### src/rtl/ram_arb_defs.sv
// Shared definitions for the fetch/data RAM arbiter: FSM encodings, data
// lengths, port identifiers, the latched RAM command and the grant rule.
package ram_arb_defs;

  localparam logic [1:0] ST_IDLE  = 2'd0;
  localparam logic [1:0] ST_ISSUE = 2'd1;
  localparam logic [1:0] ST_WAIT  = 2'd2;
  localparam logic [1:0] ST_DONE  = 2'd3;

  localparam logic [1:0] DL_BYTE = 2'b00;
  localparam logic [1:0] DL_HALF = 2'b01;
  localparam logic [1:0] DL_WORD = 2'b10;
  localparam logic [1:0] DL_RSVD = 2'b11;

  localparam logic PORT_IF = 1'b0;
  localparam logic PORT_DM = 1'b1;

  localparam int unsigned DEFAULT_TIMEOUT = 16;

  typedef struct packed {
    logic        rw;
    logic        sig;
    logic [1:0]  dl;
    logic [8:0]  addr;
    logic [31:0] wdata;
  } ram_cmd_t;

  // Lone requester wins; under contention the port not granted last time wins.
  function automatic logic pick_port(input logic if_req, input logic dm_req,
                                     input logic last_grant);
    if (if_req && dm_req) return (last_grant == PORT_DM) ? PORT_IF : PORT_DM;
    if (dm_req)           return PORT_DM;
    return PORT_IF;
  endfunction

endpackage

### src/rtl/ram_arbiter.sv
// Two-port (instruction fetch / data) arbiter in front of a single RAM with
// a MOC handshake, per-access timeout and a sticky abort flag.
module ram_arbiter
  import ram_arb_defs::*;
#(
  parameter int unsigned TIMEOUT_CYCLES = DEFAULT_TIMEOUT
) (
  input  logic        main_clk,
  input  logic        reset,

  input  logic        if_req,
  input  logic [8:0]  if_addr,
  output logic        if_done,

  input  logic        dm_req,
  input  logic        dm_rw,
  input  logic        dm_sig,
  input  logic [1:0]  dm_dl,
  input  logic [8:0]  dm_addr,
  input  logic [31:0] dm_wdata,
  output logic        dm_done,

  output logic [31:0] rdata,

  output logic        ram_mov,
  output logic        ram_rw,
  output logic        ram_sig,
  output logic [1:0]  ram_dl,
  output logic [8:0]  ram_addr,
  output logic [31:0] ram_wdata,
  input  logic        ram_moc,
  input  logic [31:0] ram_rdata,

  output logic        busy,
  output logic        timeout_err,
  input  logic        err_clr
);

  localparam logic [7:0] CNT_LAST = 8'(TIMEOUT_CYCLES - 1);

  logic [1:0] state;
  logic       grant;
  logic       last_grant;
  logic [7:0] wait_cnt;
  ram_cmd_t   cmd;
  ram_cmd_t   next_cmd;
  logic       winner;

  // NOTE: every variable assigned here gets a default first, so no latch can be inferred.
  always_comb begin
    winner   = pick_port(if_req, dm_req, last_grant);
    next_cmd = '{rw: 1'b1, sig: 1'b0, dl: DL_WORD, addr: if_addr, wdata: '0};
    if (winner == PORT_DM) begin
      next_cmd = '{rw: dm_rw, sig: dm_sig, dl: dm_dl, addr: dm_addr, wdata: dm_wdata};
      // The reserved length code is issued to the RAM as a plain word access.
      if (dm_dl == DL_RSVD) next_cmd.dl = DL_WORD;
    end
  end

  // NOTE: state registers use non-blocking assignments so every flop samples pre-edge values.
  always_ff @(posedge main_clk or posedge reset) begin
    if (reset) begin
      state       <= ST_IDLE;
      grant       <= PORT_IF;
      last_grant  <= PORT_IF;
      wait_cnt    <= '0;
      cmd         <= '0;
      rdata       <= '0;
      ram_mov     <= 1'b0;
      if_done     <= 1'b0;
      dm_done     <= 1'b0;
      timeout_err <= 1'b0;
    end else begin
      if_done <= 1'b0;
      dm_done <= 1'b0;
      // A timeout later in this block overrides a simultaneous clear.
      if (err_clr) timeout_err <= 1'b0;

      case (state)
        ST_IDLE: begin
          if (if_req || dm_req) begin
            grant      <= winner;
            last_grant <= winner;
            cmd        <= next_cmd;
            ram_mov    <= 1'b1;
            state      <= ST_ISSUE;
          end
        end
        ST_ISSUE: begin
          wait_cnt <= '0;
          state    <= ST_WAIT;
        end
        ST_WAIT: begin
          if (ram_moc) begin
            if (cmd.rw) rdata <= ram_rdata;
            ram_mov <= 1'b0;
            if_done <= (grant == PORT_IF);
            dm_done <= (grant == PORT_DM);
            state   <= ST_DONE;
          end else if (wait_cnt == CNT_LAST) begin
            rdata       <= '0;
            timeout_err <= 1'b1;
            ram_mov     <= 1'b0;
            if_done     <= (grant == PORT_IF);
            dm_done     <= (grant == PORT_DM);
            state       <= ST_DONE;
          end else begin
            wait_cnt <= wait_cnt + 8'd1;
          end
        end
        ST_DONE: state <= ST_IDLE;
        default: state <= ST_IDLE;
      endcase
    end
  end

  assign busy      = (state != ST_IDLE);
  assign ram_rw    = cmd.rw;
  assign ram_sig   = cmd.sig;
  assign ram_dl    = cmd.dl;
  assign ram_addr  = cmd.addr;
  assign ram_wdata = cmd.wdata;

endmodule

### config.mk
export PLATFORM = ihp-sg13g2
export DESIGN_NAME = ram_arbiter
export DESIGN_NICKNAME = d
export VERILOG_FILES = /design/src/rtl/ram_arb_defs.sv /design/src/rtl/ram_arbiter.sv
export SDC_FILE = /design/constraint.sdc
export NUM_CORES = 1
export LEC_CHECK = 0
export BUFFER_PORTS_ARGS = -buffer_cell sg13g2_buf_2
export CAP_MARGIN = 20
export CORE_MARGIN = 20
export CORE_UTILIZATION = 25
export CTS_BUF_LIST = sg13g2_buf_16
export CTS_CLUSTER_DIAMETER = 30
export CTS_CLUSTER_SIZE = 4
export DETAILED_ROUTE_END_ITERATION = 16
export PLACE_DENSITY_LB_ADDON = 0.1
export SLEW_MARGIN = 10
export SYNTH_ARGS = -nofsm -noshare
export SYNTH_HDL_FRONTEND = slang
export SYNTH_SLANG_ARGS = --single-unit
### constraint.sdc
create_clock -name main_clk -period 2.6 [get_ports main_clk]
set_input_delay 0.13 -clock main_clk [delete_from_list [all_inputs] [get_ports main_clk]]
set_output_delay 0.13 -clock main_clk [all_outputs]
set_load 0.01 [all_outputs]
==> metrics, run 1 <==
switch share 0.247; Worst Hold Class input port to flop; clk sinks 92; max-fanout violation count 1; Initial Util 0.257; first-pass GRT wire length approximately 27 mm; largest net degree at the start of global routing 17; Switching Power around 0.0014 W; Critical Path Sink Type flop; Die Height 214 um; peak supply drop ~14000 uV; final setup fails 0; Clk pwr share 0.252; internal cell power roughly 0.0041 W; fin. max-slew vios 0; Syn Nets 521; Core Rows 45; post-route ant nets 0; Resize count post-CTS 0; Seq. cell area ~4500 um^2; routability cong. roughly 0.58; multi-input logic area ~2400 um^2; H-tree depth 4; crit path kind flop to flop; main combinational cell family by area after synthesis compound AO/OA/AOI/OAI gates; max cap viols 0; Rel. slew slack 0.847; routed length on Metal3 9.61 mm; slowest CP cell nand4_1; gate count of the mapped netlist about 430; worst-path maximum fanout 8; most used cell along the critical path buf_1; Critical Path RT about 2.7 ns; Syn Std Cell Area 7600 um^2; # Taps 0; CP peak stage delay ~0.27 ns; hold_buf cts 0; number of I/O port buffers 173; slew at the pin closest to its max-slew limit between 0.3 and 0.4 ns; Routed WL 18.2 mm; vias in the first global route 3860; Metal2 WL 8.52 mm; CORE AREA 29600 um^2; Seq/Total Area, Yosys 0.593; # diodes 0; Total GRT Usage 0.0538; Horiz. Die Dim between 200 and 250 um; failing checks max-fanout violations; P_leak about 1300 nW; final cycle utilization of the critical path 0.646; total CTS buffers 17; initial antenna violation count 0; outcome finished, violations left; Synth Area per Inst 17.7 um^2; detailed-route wire length per cell around 28 um; Comb pwr share 0.244; Via Count 3453; pwr dens roughly 550 nW/um^2; fin cells ~640; Synth Warn # 1; count of cell types in the netlist 26; DR WL Metal4 ~36 um; hold slack 0.0883 ns; XOR/XNOR Fraction of Synth Area 0.00573; vias per cell approximately 5.4; DRC Markers 0; Post-Route Skew between 0.0015 and 0.002 ns; simple-gate share of the synthesized area 0.110; RSZ-0062 raised after global routing no; post-CTS setup buffers 0; WP data arrival 1.78 ns; Final Hold Fails 0; Max clock buf depth 2; sequential share of power 0.504; worst-path cell chain nand4_1 -> nand2b_2 -> mux2_1 -> buf_1 -> buf_1 -> buf_1 -> a21o_1; CP startpoint kind flop; Clock Latency Late Sink 0.21 ns; Max Freq 595 MHz; clk root buf buf_16; Overflow after GRT 0; Filler cells a little under 2000; Inst Count DP 618; Core Util, Final 0.336; Compound-Gate Fraction of Synth Area 0.152; P&R area growth vs syn 30.9%; clk slew on worst S/H paths about 0.02 ns; number of nets in the layout between 700 and 800; final setup TNS 0 ns; fin crit period approximately 1.7 ns; Initial DRT Pass Iterations 3; Ports between 150 and 200; post-DP HPWL roughly 15 mm; fraction of layout cells with a size suffix above 1 0.304; First DRT Iteration DRCs roughly 110; Yosys reg bits 92; Die Area around 46000 um^2; multiplexer area fraction after synthesis 0.0477; CTS tree built
## sequential cells by signal (all words and copies together) (netlist names), 2 cells and up
register,count
ram_addr,9
wait_cnt,8
ram_dl,2
ram_wdata,32
state,2
rdata,32
## worst max-delay path: cells and delay by family (launching register included)
family | cells | cell delay (ns)
AOI/OAI and AO/OA | 1 | 0.15
and+or+nand+nor | 2 | 0.50
muxes | 1 | 0.23
buffers and inverters | 3 | 0.47
DFF | 1 | 0.23
## final timing paths
| path | startpoint | to | slack [ns] | cells past startpoint |
|---|---|---|---|---|
| worst max-delay path | wait_cnt[0]$_DFFE_PP0P_ | rdata[14]$_DFFE_PP0P_ | 0.92 | 7 |
| worst min-delay path | dm_wdata[13] | ram_wdata[13]$_DFFE_PP0P_ | 0.09 | 3 |
| worst max register to register | wait_cnt[0]$_DFFE_PP0P_ | rdata[14]$_DFFE_PP0P_ | 0.92 | 7 |
| worst min register to register | ram_wdata[29]$_DFFE_PP0P_ | ram_wdata[29]$_DFFE_PP0P_ | 0.28 | 2 |
| max in group asynchronous | reset | ram_addr[1]$_DFFE_PP0P_ | 1.61 | 5 |
| min in group asynchronous | reset | rdata[10]$_DFFE_PP0P_ | 0.22 | 2 |
## metal layers
| layer | track usage | part of all wire |
|---|---|---|
| Metal5 | 0 | 0.00022 |
| Metal4 | 0 | 0.0020 |
| Metal3 | 0.0993 | 0.53 |
| Metal2 | 0.117 | 0.47 |
## metrics by stage
stage	cell area, um^2	worst slack (ns)	total power [W]
floorplan	7600	0.674	0.00354
global placement	9160	0.938	0.00415
detailed placement	9160	0.884	0.00415
CTS	9950	0.903	0.00555
global route	9950	0.749	0.00579
finish	9950	0.920	0.00548
## final cells by class
type	instances	area share
Sequential cell	92	0.453
Clock buffer	17	0.0775
Inverter	75	0.0410
Clock inverter	4	0.00219
Timing Repair Buffer	211	0.186
Multi-Input combinational cell	240	0.241
## cells in the mapped netlist, drive strengths merged
master | instances | area (um^2)
nand2 | 72 | 523
inv | 75 | 408
nor2 | 8 | 58.1
nand3b | 1 | 12.7
nand3 | 2 | 18.1
nor2b | 2 | 18.1
a21oi | 7 | 63.5
buf | 22 | 290
nand2b | 5 | 50.8
a221oi | 1 | 14.5
o21ai | 70 | 635
and4 | 1 | 16.3
and2 | 2 | 18.1
a21o | 34 | 432
xnor2 | 3 | 43.5
dfrbpq | 92 | 4510
mux2 | 20 | 363
a22oi | 1 | 10.8
or2 | 1 | 9.07
nor4 | 4 | 54.4
nor3 | 4 | 36.3
nand4 | 2 | 21.8
## logic make-up (layout without fill, tap and decap cells)
logic type                Yosys count  in the layout
buffers and inverters              97            307
xor gates and xnor gates            3              3
DFF                                92             92
and+or+nand+nor                   104            104
AOI/OAI and AO/OA                 113            113
muxes                              20             20
## cells in the final DEF (no fill, tap or decap)
| cell type | instances |
|---|---|
| nor2b_1 | 2 |
| and4_2 | 1 |
| dfrbpq_1 | 92 |
| nand2_1 | 72 |
| nor3_1 | 4 |
| a21oi_1 | 7 |
| or2_1 | 1 |
| nand4_1 | 2 |
| and2_1 | 2 |
| buf_16 | 17 |
| inv_1 | 79 |
| nand3b_1 | 1 |
| nor4_2 | 1 |
| xnor2_1 | 3 |
| buf_2 | 174 |
| buf_1 | 37 |
| nand3_1 | 2 |
| a21o_1 | 34 |
| nor4_1 | 3 |
| a22oi_1 | 1 |
| nand2b_2 | 1 |
| a221oi_1 | 1 |
| nand2b_1 | 4 |
| o21ai_1 | 70 |
| nor2_1 | 8 |
| mux2_1 | 20 |
## power groups by stage
stage / Clock (W) / Combinational, W / Sequential, W
floorplan: 0 / 0.000711 / 0.00283
global placement: 0 / 0.00136 / 0.00279
detailed placement: 0 / 0.00137 / 0.00278
CTS: 0.00142 / 0.00136 / 0.00277
global route: 0.00147 / 0.00151 / 0.00281
finish: 0.00138 / 0.00134 / 0.00276
(Power assumes the default switching activity.)
==> run 2, diff against run 1 <==
==> constraint.sdc (replaced) <==
create_clock -name main_clk -period 1.45 [get_ports main_clk]
set_input_delay 0.0725 -clock main_clk [delete_from_list [all_inputs] [get_ports main_clk]]
set_output_delay 0.0725 -clock main_clk [all_outputs]
set_load 0.01 [all_outputs]
==> metrics, run 2 (synthesis results as in run 1) <==
CORE AREA 29600 um^2 (unchanged); FF-to-FF setup slack 0.20 ns (-0.72 ns); Max clock buf depth 2 (unchanged); First DRT Iteration DRCs 74 (-30%); CTS tree built; initial antenna violation count 0 (unchanged); RSZ-0062 raised after global routing no; clk root buf buf_16; delay-heaviest family, CP simple AND/OR/NAND/NOR gates; Core Util, Final 0.340 (+0.00459); HP Start dm_rw; fin. max-slew vios 0 (unchanged); Worst R2R End rdata[25]$_DFFE_PP0P_; routability cong. 0.577 (-0.24%); highest metal used Metal4; vias in the first global route 3985 (+3.2%); Resize count post-CTS 0 (unchanged); hold_buf cts 0 (unchanged); Max Freq 797 MHz (+34%); CP startpoint kind flop; # Taps 0 (unchanged); vias per cell 5.30 (-1.8%); Horiz. Die Dim 214 um (unchanged); failing checks max-fanout violations; detailed-route wire length per cell 28.7 um (+0.96%); Die Height 214 um (unchanged); commonest non-fill, non-tap cells in the layout 179 x buf_2, 92 x dfrbpq_1, 78 x inv_1; slew at the pin closest to its max-slew limit 0.305 ns (-0.0786 ns); Worst Hold Class input port to flop; Core Rows 45 (unchanged); Hold Path Cell Cnt 3 (unchanged); Overflow after GRT 0 (unchanged); final cycle utilization of the critical path 0.865 (+0.219); Via Count 3464 (+0.32%); Final Hold Fails 0 (unchanged); DR WL Metal4 18 um (-50%); clk sinks 92 (unchanged); total CTS buffers 17 (unchanged); worst-path maximum fanout 8 (unchanged); Filler cells 1996 (+3.4%); Ports 174 (unchanged); Hold Path Sink ram_rw$_DFFE_PP0P_; routed length on Metal3 9.92 mm (+3.2%); crit path kind flop to flop; multi-input logic area 2400 um^2 (unchanged); WP data arrival 1.35 ns (-0.43 ns); Critical Path RT 1.55 ns (-1.15 ns); clk slew on worst S/H paths 0.02 ns (about the same); Post-Route Skew 0.00297 ns (+0.000981 ns); max-fanout violation count 1 (unchanged); Tot Pwr 0.00993 W (+81%); # diodes 0 (unchanged); Worst R2R Start wait_cnt[5]$_DFFE_PP0P_; Metal2 WL 8.81 mm (+3.4%); commonest non-fill, non-tap cell in the layout buf_2; number of nets in the layout 743 (+1.9%); max cap viols 0 (unchanged); Die Area 46000 um^2 (unchanged); Total GRT Usage 0.0554 (+0.00155); first-pass GRT wire length 28.1 mm (+3.5%); P_leak 1270 nW (-1.6%); H-tree depth 4 (unchanged); outcome finished, violations left; fin crit period 1.25 ns (-0.426 ns); P&R area growth vs syn 32.7%; peak supply drop 8100 uV (-42%); final setup TNS 0 ns (unchanged); CP bufs+invs 1 (-2); post-DP HPWL 15.3 mm (+4.2%); post-CTS setup buffers 0 (unchanged); fraction of layout cells with a size suffix above 1 0.309 (+0.00574); Initial Util 0.257 (unchanged); Critical Path Sink Type flop; DRC Markers 0 (unchanged); Rel. slew slack 0.878 (+0.0313); Seq. cell area 4510 um^2 (unchanged); CP peak stage delay 0.25 ns (-0.02 ns); largest net degree at the start of global routing 17 (unchanged); pwr dens 984 nW/um^2 (+79%); slowest CP cell mux2_1; Initial DRT Pass Iterations 4 (+1); Routed WL 18.7 mm (+3.2%); worst-path cell chain nor4_2 -> nand2b_2 -> mux2_1 -> buf_1 -> a21o_1; R2R depth 5 (-2); final setup fails 0 (unchanged); Clock Latency Late Sink 0.21 ns (about the same); number of I/O port buffers 173 (unchanged); post-route ant nets 0 (unchanged)
-- run 2: layer usage --
| metal | vias up | GRT usage |
|---|---|---|
| Metal1 | 1902 | - |
| Metal2 | 1554 | 0.117 |
| Metal3 | 8 | 0.105 |
| Metal4 | 0 | 0 |
| Metal5 | - | 0 |
-- run 2: how the worst max path moves through the flow --
stage	to	startpoint	cells after the start
CTS	rdata[5]$_DFFE_PP0P_	wait_cnt[5]$_DFFE_PP0P_	5
global placement	rdata[13]$_DFFE_PP0P_	wait_cnt[5]$_DFFE_PP0P_	5
floorplan	rdata[0]$_DFFE_PP0P_	wait_cnt[0]$_DFFE_PP0P_	6
finish	rdata[25]$_DFFE_PP0P_	wait_cnt[5]$_DFFE_PP0P_	5
detailed placement	rdata[0]$_DFFE_PP0P_	wait_cnt[5]$_DFFE_PP0P_	5
global route	rdata[16]$_DFFE_PP0P_	state[1]$_DFFE_PP0P_	6
-- run 2: worst reg2reg max path, stage delays in order (launching register included) --
cell	delay (ns)
dfrbpq_1	0.20
nor4_2	0.22
nand2b_2	0.14
mux2_1	0.25
buf_1	0.18
a21o_1	0.15
-- run 2: area by class of cell --
cell class              count  share of cell area
multi-input cells         240               0.238
flip-flops and latches     92               0.447
clock buffers              17              0.0764
clock inverters             4             0.00216
inverters                  75              0.0406
repair buffers            225               0.196
-- run 2: power by group --
group,switching (W),internal [W]
combinational,0.00132,0.00117
clock,0.000785,0.00170
sequential,0.000358,0.00460
total,0.00246,0.00747
-- run 2: stage by stage --
| step | hold WS (ns) | std cells | instance area, um^2 | worst slack [ns] |
|---|---|---|---|---|
| floorplan | 0.169 | 429 | 7610 | 0.286 |
| global placement | 0.241 | 632 | 9300 | 0.201 |
| detailed placement | 0.246 | 632 | 9300 | 0.190 |
| CTS | 0.00508 | 653 | 10100 | 0.171 |
| global route | 0.0205 | 653 | 10100 | 0.0630 |
| finish | 0.0258 | 653 | 10100 | 0.196 |
